File: src/rtl/axi4_lite_pkg.sv
// Shared AXI4-Lite definitions: response codes, FSM state types
// and the byte-strobe merge helper used by register banks.
package axi4_lite_pkg;

    typedef logic [1:0] axil_resp_t;

    localparam axil_resp_t RESP_OKAY   = 2'b00;
    localparam axil_resp_t RESP_EXOKAY = 2'b01;
    localparam axil_resp_t RESP_SLVERR = 2'b10;
    localparam axil_resp_t RESP_DECERR = 2'b11;

    typedef enum logic [1:0] {
        W_IDLE,
        W_PART,
        W_RESP
    } axil_wstate_e;

    typedef enum logic {
        R_IDLE,
        R_RESP
    } axil_rstate_e;

    function automatic logic [31:0] apply_wstrb(
        input logic [31:0] old,
        input logic [31:0] data,
        input logic [3:0]  strb
    );
        logic [31:0] res;
        res = old;
        for (int k = 0; k < 4; k++) begin
            if (strb[k]) begin
                res[8*k +: 8] = data[8*k +: 8];
            end
        end
        return res;
    endfunction

endpackage

File: src/rtl/axi4_lite_if.sv
// AXI4-Lite bundle with master and slave views.
interface axi4_lite_if #(
    parameter int ADDR_WIDTH = 32,
    parameter int DATA_WIDTH = 32
);
    logic                    awvalid;
    logic                    awready;
    logic [ADDR_WIDTH-1:0]   awaddr;
    logic [2:0]              awprot;
    logic                    wvalid;
    logic                    wready;
    logic [DATA_WIDTH-1:0]   wdata;
    logic [DATA_WIDTH/8-1:0] wstrb;
    logic                    bvalid;
    logic                    bready;
    logic [1:0]              bresp;
    logic                    arvalid;
    logic                    arready;
    logic [ADDR_WIDTH-1:0]   araddr;
    logic [2:0]              arprot;
    logic                    rvalid;
    logic                    rready;
    logic [DATA_WIDTH-1:0]   rdata;
    logic [1:0]              rresp;

    modport master (
        output awvalid, awaddr, awprot, wvalid, wdata, wstrb, bready,
        output arvalid, araddr, arprot, rready,
        input  awready, wready, bvalid, bresp, arready, rvalid, rdata, rresp
    );

    modport slave (
        input  awvalid, awaddr, awprot, wvalid, wdata, wstrb, bready,
        input  arvalid, araddr, arprot, rready,
        output awready, wready, bvalid, bresp, arready, rvalid, rdata, rresp
    );
endinterface

File: src/rtl/axi4_lite_reg_slave.sv
// AXI4-Lite slave terminating in a bank of RW and RO registers,
// one outstanding write and one outstanding read.
module axi4_lite_reg_slave
    import axi4_lite_pkg::*;
#(
    parameter int DATA_BYTE_WIDTH = 4,
    parameter int ADDR_WIDTH      = 32,
    parameter int NUM_RW          = 16,
    parameter int NUM_RO          = 16
) (
    input  logic                       clk,
    input  logic                       rst_n,
    axi4_lite_if.slave                 s_axil,
    output logic [NUM_RW*32-1:0]       rw_q,
    output logic [NUM_RW-1:0]          rw_wr_pulse,
    input  logic [NUM_RO*32-1:0]       ro_d,
    output logic [NUM_RW+NUM_RO-1:0]   rd_pulse
);

    localparam int DW = 8 * DATA_BYTE_WIDTH;
    localparam int IW = ADDR_WIDTH - 2;
    localparam int NR = NUM_RW + NUM_RO;

    axil_wstate_e w_state_q, w_state_d;
    logic         aw_held_q, aw_held_d;
    logic         w_held_q, w_held_d;
    logic [IW-1:0]              awidx_q, awidx_d;
    logic [DW-1:0]              wdata_q, wdata_d;
    logic [DATA_BYTE_WIDTH-1:0] wstrb_q, wstrb_d;
    axil_resp_t                 bresp_q, bresp_d;
    logic [NUM_RW-1:0][DW-1:0]  regs_q, regs_d;
    logic [NUM_RW-1:0]          wr_pulse_q, wr_pulse_d;

    axil_rstate_e r_state_q, r_state_d;
    logic [DW-1:0]  rdata_q, rdata_d;
    axil_resp_t     rresp_q, rresp_d;
    logic [NR-1:0]  rd_pulse_q, rd_pulse_d;

    logic [NUM_RO-1:0][DW-1:0] ro_w;
    logic [IW-1:0]             ar_idx;
    logic [DW-1:0]             rd_data_n;
    axil_resp_t                rd_resp_n;
    logic [NR-1:0]             rd_hit_n;
    logic                      wr_hit;
    logic                      aw_hs, w_hs;
    logic                      unused_ok;

    assign ro_w   = ro_d;
    assign ar_idx = s_axil.araddr[ADDR_WIDTH-1:2];

    assign unused_ok = ^{s_axil.awprot, s_axil.arprot,
                         s_axil.awaddr[1:0], s_axil.araddr[1:0]};

    // Readies come only from registered state, never from a valid.
    assign s_axil.awready = !aw_held_q && (w_state_q != W_RESP);
    assign s_axil.wready  = !w_held_q && (w_state_q != W_RESP);
    assign s_axil.bvalid  = (w_state_q == W_RESP);
    assign s_axil.bresp   = bresp_q;
    assign s_axil.arready = (r_state_q == R_IDLE);
    assign s_axil.rvalid  = (r_state_q == R_RESP);
    assign s_axil.rdata   = rdata_q;
    assign s_axil.rresp   = rresp_q;

    assign rw_q        = regs_q;
    assign rw_wr_pulse = wr_pulse_q;
    assign rd_pulse    = rd_pulse_q;

    assign aw_hs = s_axil.awvalid && s_axil.awready;
    assign w_hs  = s_axil.wvalid && s_axil.wready;

    always_comb begin
        w_state_d  = w_state_q;
        aw_held_d  = aw_held_q;
        w_held_d   = w_held_q;
        awidx_d    = awidx_q;
        wdata_d    = wdata_q;
        wstrb_d    = wstrb_q;
        bresp_d    = bresp_q;
        regs_d     = regs_q;
        wr_pulse_d = '0;
        wr_hit     = 1'b0;
        unique case (w_state_q)
            W_IDLE, W_PART: begin
                if (aw_held_q && w_held_q) begin
                    for (int i = 0; i < NUM_RW; i++) begin
                        if (awidx_q == IW'(i)) begin
                            regs_d[i] = apply_wstrb(regs_q[i], wdata_q, wstrb_q);
                            wr_pulse_d[i] = 1'b1;
                            wr_hit = 1'b1;
                        end
                    end
                    bresp_d   = wr_hit ? RESP_OKAY : RESP_SLVERR;
                    aw_held_d = 1'b0;
                    w_held_d  = 1'b0;
                    w_state_d = W_RESP;
                end else begin
                    if (aw_hs) begin
                        aw_held_d = 1'b1;
                        awidx_d   = s_axil.awaddr[ADDR_WIDTH-1:2];
                    end
                    if (w_hs) begin
                        w_held_d = 1'b1;
                        wdata_d  = s_axil.wdata;
                        wstrb_d  = s_axil.wstrb;
                    end
                    w_state_d = (aw_held_d || w_held_d) ? W_PART : W_IDLE;
                end
            end
            W_RESP: begin
                if (s_axil.bready) begin
                    w_state_d = W_IDLE;
                end
            end
            default: w_state_d = W_IDLE;
        endcase
    end

    // Read decode uses pre-commit register contents, so a read that
    // lands on a commit edge returns the old value.
    always_comb begin
        rd_data_n = '0;
        rd_resp_n = RESP_SLVERR;
        rd_hit_n  = '0;
        for (int i = 0; i < NUM_RW; i++) begin
            if (ar_idx == IW'(i)) begin
                rd_data_n   = regs_q[i];
                rd_resp_n   = RESP_OKAY;
                rd_hit_n[i] = 1'b1;
            end
        end
        for (int j = 0; j < NUM_RO; j++) begin
            if (ar_idx == IW'(NUM_RW + j)) begin
                rd_data_n            = ro_w[j];
                rd_resp_n            = RESP_OKAY;
                rd_hit_n[NUM_RW + j] = 1'b1;
            end
        end
    end

    always_comb begin
        r_state_d  = r_state_q;
        rdata_d    = rdata_q;
        rresp_d    = rresp_q;
        rd_pulse_d = '0;
        unique case (r_state_q)
            R_IDLE: begin
                if (s_axil.arvalid) begin
                    rdata_d    = rd_data_n;
                    rresp_d    = rd_resp_n;
                    rd_pulse_d = rd_hit_n;
                    r_state_d  = R_RESP;
                end
            end
            R_RESP: begin
                if (s_axil.rready) begin
                    r_state_d = R_IDLE;
                end
            end
            default: r_state_d = R_IDLE;
        endcase
    end

    always_ff @(posedge clk) begin
        if (!rst_n) begin
            w_state_q  <= W_IDLE;
            aw_held_q  <= 1'b0;
            w_held_q   <= 1'b0;
            awidx_q    <= '0;
            wdata_q    <= '0;
            wstrb_q    <= '0;
            bresp_q    <= RESP_OKAY;
            regs_q     <= '0;
            wr_pulse_q <= '0;
            r_state_q  <= R_IDLE;
            rdata_q    <= '0;
            rresp_q    <= RESP_OKAY;
            rd_pulse_q <= '0;
        end else begin
            w_state_q  <= w_state_d;
            aw_held_q  <= aw_held_d;
            w_held_q   <= w_held_d;
            awidx_q    <= awidx_d;
            wdata_q    <= wdata_d;
            wstrb_q    <= wstrb_d;
            bresp_q    <= bresp_d;
            regs_q     <= regs_d;
            wr_pulse_q <= wr_pulse_d;
            r_state_q  <= r_state_d;
            rdata_q    <= rdata_d;
            rresp_q    <= rresp_d;
            rd_pulse_q <= rd_pulse_d;
        end
    end

endmodule

File: src/flat_wrapper.sv
// flat-port wrapper written by rule: the top's interface ports become plain ports
module axi4_lite_reg_slave_flat import axi4_lite_pkg::*;
#(
    parameter int DATA_BYTE_WIDTH = 4,
    parameter int ADDR_WIDTH      = 32,
    parameter int NUM_RW          = 16,
    parameter int NUM_RO          = 16
)
  (clk, rst_n, rw_q, rw_wr_pulse, ro_d, rd_pulse, s_axil_awvalid, s_axil_awaddr, s_axil_awprot, s_axil_wvalid, s_axil_wdata, s_axil_wstrb, s_axil_bready, s_axil_arvalid, s_axil_araddr, s_axil_arprot, s_axil_rready, s_axil_awready, s_axil_wready, s_axil_bvalid, s_axil_bresp, s_axil_arready, s_axil_rvalid, s_axil_rdata, s_axil_rresp);
  axi4_lite_if #(.ADDR_WIDTH(ADDR_WIDTH), .DATA_WIDTH(32)) s_axil_i ();
  input  logic clk;
  input  logic rst_n;
  output logic [NUM_RW*32-1:0] rw_q;
  output logic [NUM_RW-1:0] rw_wr_pulse;
  input  logic [NUM_RO*32-1:0] ro_d;
  output logic [NUM_RW+NUM_RO-1:0] rd_pulse;
  input wire logic [$bits(s_axil_i.awvalid)-1:0] s_axil_awvalid;
  input wire logic [$bits(s_axil_i.awaddr)-1:0] s_axil_awaddr;
  input wire logic [$bits(s_axil_i.awprot)-1:0] s_axil_awprot;
  input wire logic [$bits(s_axil_i.wvalid)-1:0] s_axil_wvalid;
  input wire logic [$bits(s_axil_i.wdata)-1:0] s_axil_wdata;
  input wire logic [$bits(s_axil_i.wstrb)-1:0] s_axil_wstrb;
  input wire logic [$bits(s_axil_i.bready)-1:0] s_axil_bready;
  input wire logic [$bits(s_axil_i.arvalid)-1:0] s_axil_arvalid;
  input wire logic [$bits(s_axil_i.araddr)-1:0] s_axil_araddr;
  input wire logic [$bits(s_axil_i.arprot)-1:0] s_axil_arprot;
  input wire logic [$bits(s_axil_i.rready)-1:0] s_axil_rready;
  output wire logic [$bits(s_axil_i.awready)-1:0] s_axil_awready;
  output wire logic [$bits(s_axil_i.wready)-1:0] s_axil_wready;
  output wire logic [$bits(s_axil_i.bvalid)-1:0] s_axil_bvalid;
  output wire logic [$bits(s_axil_i.bresp)-1:0] s_axil_bresp;
  output wire logic [$bits(s_axil_i.arready)-1:0] s_axil_arready;
  output wire logic [$bits(s_axil_i.rvalid)-1:0] s_axil_rvalid;
  output wire logic [$bits(s_axil_i.rdata)-1:0] s_axil_rdata;
  output wire logic [$bits(s_axil_i.rresp)-1:0] s_axil_rresp;
  assign s_axil_i.awvalid = s_axil_awvalid;
  assign s_axil_i.awaddr = s_axil_awaddr;
  assign s_axil_i.awprot = s_axil_awprot;
  assign s_axil_i.wvalid = s_axil_wvalid;
  assign s_axil_i.wdata = s_axil_wdata;
  assign s_axil_i.wstrb = s_axil_wstrb;
  assign s_axil_i.bready = s_axil_bready;
  assign s_axil_i.arvalid = s_axil_arvalid;
  assign s_axil_i.araddr = s_axil_araddr;
  assign s_axil_i.arprot = s_axil_arprot;
  assign s_axil_i.rready = s_axil_rready;
  assign s_axil_awready = s_axil_i.awready;
  assign s_axil_wready = s_axil_i.wready;
  assign s_axil_bvalid = s_axil_i.bvalid;
  assign s_axil_bresp = s_axil_i.bresp;
  assign s_axil_arready = s_axil_i.arready;
  assign s_axil_rvalid = s_axil_i.rvalid;
  assign s_axil_rdata = s_axil_i.rdata;
  assign s_axil_rresp = s_axil_i.rresp;
  axi4_lite_reg_slave #(.DATA_BYTE_WIDTH(DATA_BYTE_WIDTH), .ADDR_WIDTH(ADDR_WIDTH), .NUM_RW(NUM_RW), .NUM_RO(NUM_RO)) u_core (.clk(clk), .rst_n(rst_n), .s_axil(s_axil_i), .rw_q(rw_q), .rw_wr_pulse(rw_wr_pulse), .ro_d(ro_d), .rd_pulse(rd_pulse));
endmodule
File: config.mk
export PLATFORM = asap7
export DESIGN_NAME = axi4_lite_reg_slave_flat
export DESIGN_NICKNAME = d
export VERILOG_FILES = /design/src/rtl/axi4_lite_pkg.sv /design/src/rtl/axi4_lite_if.sv /design/src/rtl/axi4_lite_reg_slave.sv /design/src/flat_wrapper.sv
export SDC_FILE = /design/constraint.sdc
export NUM_CORES = 2
export LEC_CHECK = 0
export BUFFER_PORTS_ARGS = -buffer_cell BUFx3_ASAP7_75t_R
export CAP_MARGIN = 10
export CORE_AREA = 1 1 40.5 40.7
export CORNER = TC
export DETAILED_ROUTE_END_ITERATION = 7
export DIE_AREA = 0 0 41.5 41.7
export HOLD_SLACK_MARGIN = 10.0
export PLACE_DENSITY = 0.58
export SYNTH_ARGS = -nofsm -noshare
export SYNTH_HDL_FRONTEND = slang
export SYNTH_SLANG_ARGS = --single-unit
File: constraint.sdc
# times in ps, capacitances in fF
create_clock -name clk -period 590 [get_ports clk]
set_clock_uncertainty 5 [all_clocks]
set_input_delay 118 -clock clk [delete_from_list [all_inputs] [get_ports clk]]
set_output_delay 118 -clock clk [all_outputs]
set_load 0.5 [all_outputs]
==> impl_metrics.csv <==
group,metric,value,unit
status,status,"complete, but fails checks",
status,violations,"slew limit",
sta,setup_viol,0,
clock_network,cts_tree,"done",
pwr,ir_drop,2.66,mV
pwr,p_comb_share,11.0,%
clock_network,clk_root_buffer_cell,"BUFx8",
final_layout,syn_to_final_growth,24.0,%
final_layout,layout_commonest_cell,"BUFx3",
detailed_routing,drt-total-wl,29300,µm
die,dieHeight,41.7,µm
critical_path,crit_fanout,5,
hold_path,hp-class,"primary input to flop",
synth,netlist_instances,4599,
global_route,grt_max_degree,162,
detailed_routing,firstDrtPassIters,6,
synth,synth.avg_cell_area,0.120,µm²
die,die_area,1730,µm²
sta,tns,0,ps
sta,fin_crit_sh,89.9,%
critical_path,arrival,616,ps
synth,synth_top_flop_cell,"DFFHQNx1",
synth,yosysTopAreaCell,"DFFHQNx1",
sta,slew_violations,41,
detailed_routing,drt_iter0_drc,1929,
final_layout,drive_gt1_share,48.2,%
die,core_area,1560,µm²
pwr,swShare,25.6,%
clock_network,postCtsSetupBuffers,0,
placement,gp_congestion,0.712,
synth,yosysTopAreaCellShare,35.1,%
clock_network,cts_resized,0,
placement,place.port_buffers,1213,
sta,slew-limit-headroom,-4.68,%
detailed_routing,ant_nets,0,
synth,ys_async_sr_fraction,0,%
clock_network,hold_buffers,0,
clock_network,insertion_delay,111,ps
pwr,p_clk_share,40.6,%
die,fp-row-count,146,
synth,ys_seq_area_share,35.1,%
placement,place_hpwl,24000,µm
pwr,power.density,4130,nW/µm²
detailed_routing,vias_per_cell,9.11,
critical_path,cp-start-kind,"primary input",
detailed_routing,drc,0,
clock_network,clock_path_buffers,3,
sta,period_minus_slack,530,ps
global_route,overflow,0,
synth,synth_cell_types,36,
clock_network,clock-sinks,665,
clock_network,numCtsBuffers,41,
sta,fmax,1890,MHz
global_route,grt_usage,19.2,%
synth,ys_warn_count,1,
die,initial_utilization,35.5,%
sta,tightest_slew,335,ps
final_layout,final_cell_mix,"BUFx3 (1419), OA211x2 (698), INVx1 (668), NAND2x1 (665), DFFHQNx1 (665)",
global_route,grt_pass1_wl,37400,µm
pwr,leakage,801,nW
sta,grt_setup_unrepaired,"no",
detailed_routing,post_drt_wl_per_cell,4.82,µm
sta,hold_viol,0,
critical_path,critPathRequiredTime,676,ps
clock_network,htree_levels,2,
synth,synth.top_cells.by_area,"DFFHQNx1 (35%), OA211x2 (15%), NAND2x1 (11%)",
synth,syn_area,553,µm²
final_layout,n_antenna_cell,0,
die,die_x,41.5,µm
final_layout,final_nets,6312,
die,ioPinCount,1226,
critical_path,worstSetupPathType,"primary input to flop",
critical_path,cp-end-kind,"flop",
synth,synth_seq_cells,665,
pwr,seqPwrFrac,48.4,%
pwr,p_int,2.11,mW
detailed_routing,vias,55500,
final_layout,fillers,8347,
pwr,p_sw,0.723,mW
clock_network,path_clk_slew,22,ps
job,drv_cap,0,
global_route,grt_pass1_vias,44900,
pwr,p_total,2.83,mW
[flip-flops by register name (all words and copies together), names as in the netlist]
name and flops:
u_core.s_axil.rresp 1, u_core.w_state_q 2, u_core.s_axil.rvalid 1, u_core.rd_pulse 32, u_core.rw_wr_pulse 16, u_core.aw_held_q 1
u_core.s_axil.bresp 1, u_core.wstrb_q 4, u_core.rw_q 512, u_core.w_held_q 1, u_core.awidx_q 30, u_core.wdata_q 32
u_core.s_axil.rdata 32
[per-stage QoR]
stage               hold slack [ps]  setup WS (ps)  instance area [µm²]  utilization [%]  instances
floorplan                      64.8           43.1                  553                -       4600
global placement               68.2          -29.9                  667             42.8       6009
detailed placement             69.7          -31.4                  667             42.8       6009
CTS                            22.1           76.1                  685             44.1       6083
global route                   24.1           65.4                  686             44.1       6084
finish                         30.3           59.8                  686             44.1       6084
[synthesized netlist by cell type (4+ instances only)]
| master | n |
|---|---|
| OA211x2 | 698 |
| INVx1 | 669 |
| DFFHQNx1 | 665 |
| NAND2x1 | 665 |
| BUFx2 | 449 |
| AO21x1 | 292 |
| OA21x2 | 189 |
| AO221x1 | 154 |
| AND2x2 | 105 |
| OR2x2 | 99 |
| OR3x1 | 87 |
| OR4x1 | 86 |
| AND3x1 | 59 |
| OA222x2 | 50 |
| NOR2x1 | 45 |
| AND5x1 | 33 |
| OAI21x1 | 33 |
| AND4x1 | 30 |
| OA22x2 | 29 |
| AOI21x1 | 24 |
| AOI221x1 | 24 |
| AO22x1 | 20 |
| OR5x1 | 20 |
| AOI211x1 | 16 |
| AO32x1 | 15 |
| NOR3x1 | 10 |
| BUFx3 | 9 |
| NAND3x1 | 9 |
| AOI22x1 | 4 |
[layer usage]
| metal | share of wire, % | wire, µm | vias up | GRT usage (%) |
|---|---|---|---|---|
| M3 | 47 | 13800 | 5672 | 39.1 |
| M7 | 0.099 | 29 | - | 0.153 |
| M2 | 31 | 8990 | 30400 | 37.4 |
| M5 | 6.7 | 1980 | 32 | 7.63 |
| M1 | - | - | 18300 | - |
| M6 | 0.085 | 25 | 10 | 0.108 |
| M4 | 15 | 4530 | 1078 | 9.74 |
[power groups by stage]
stage / Combinational [mW] / Clock (mW) / Sequential, mW
floorplan: 0.156 / 0 / 1.42
global placement: 0.305 / 0 / 1.42
detailed placement: 0.305 / 0 / 1.42
CTS: 0.307 / 1.14 / 1.37
global route: 0.318 / 1.18 / 1.37
finish: 0.312 / 1.15 / 1.37
[path summary, 6_finish.rpt]
kind                      start                       to  depth (start not counted)  slack, ps
max           s_axil_araddr[14]  u_core.s_axil.rdata[23]                         13         60
min             s_axil_wdata[3]        u_core.wdata_q[3]                          2         30
max reg2reg  u_core.awidx_q[23]         u_core.rw_q[257]                          9         83
min reg2reg    u_core.aw_held_q         u_core.aw_held_q                          2         70
[area by class of cell]
| type | count | area, µm² | area share (%) |
|---|---|---|---|
| clock buffers | 59 | 16.3 | 2.37 |
| clock inverters | 15 | 2.57 | 0.374 |
| inverters | 669 | 29.3 | 4.27 |
| multi-input cells | 2805 | 296 | 43.2 |
| flip-flops and latches | 665 | 194 | 28.3 |
| well taps | 366 | 10.7 | 1.56 |
| tie cells | 2 | 0.0875 | 0.0128 |
| repair buffers | 1503 | 137 | 20.0 |
[worst max-delay path, stage by stage]
cell     delay (ps)
BUFx3            16
OR4x1            53
BUFx6f           30
OR3x1            46
OR4x1            61
OA222x2          42
OA211x2          37
OR3x1            29
OR3x1            42
AO21x1           37
AO221x1          33
AO221x1          28
OA211x2          35
[cells by family after synthesis]
group           Yosys count  synth area share, %
flops                   665                 35.1
other cells               1              0.00791
compound gates         1555                 32.9
simple gates           1250                 20.6
buf+inv                1128                 11.4
No activity file was read; power rests on OpenSTA's default activity.
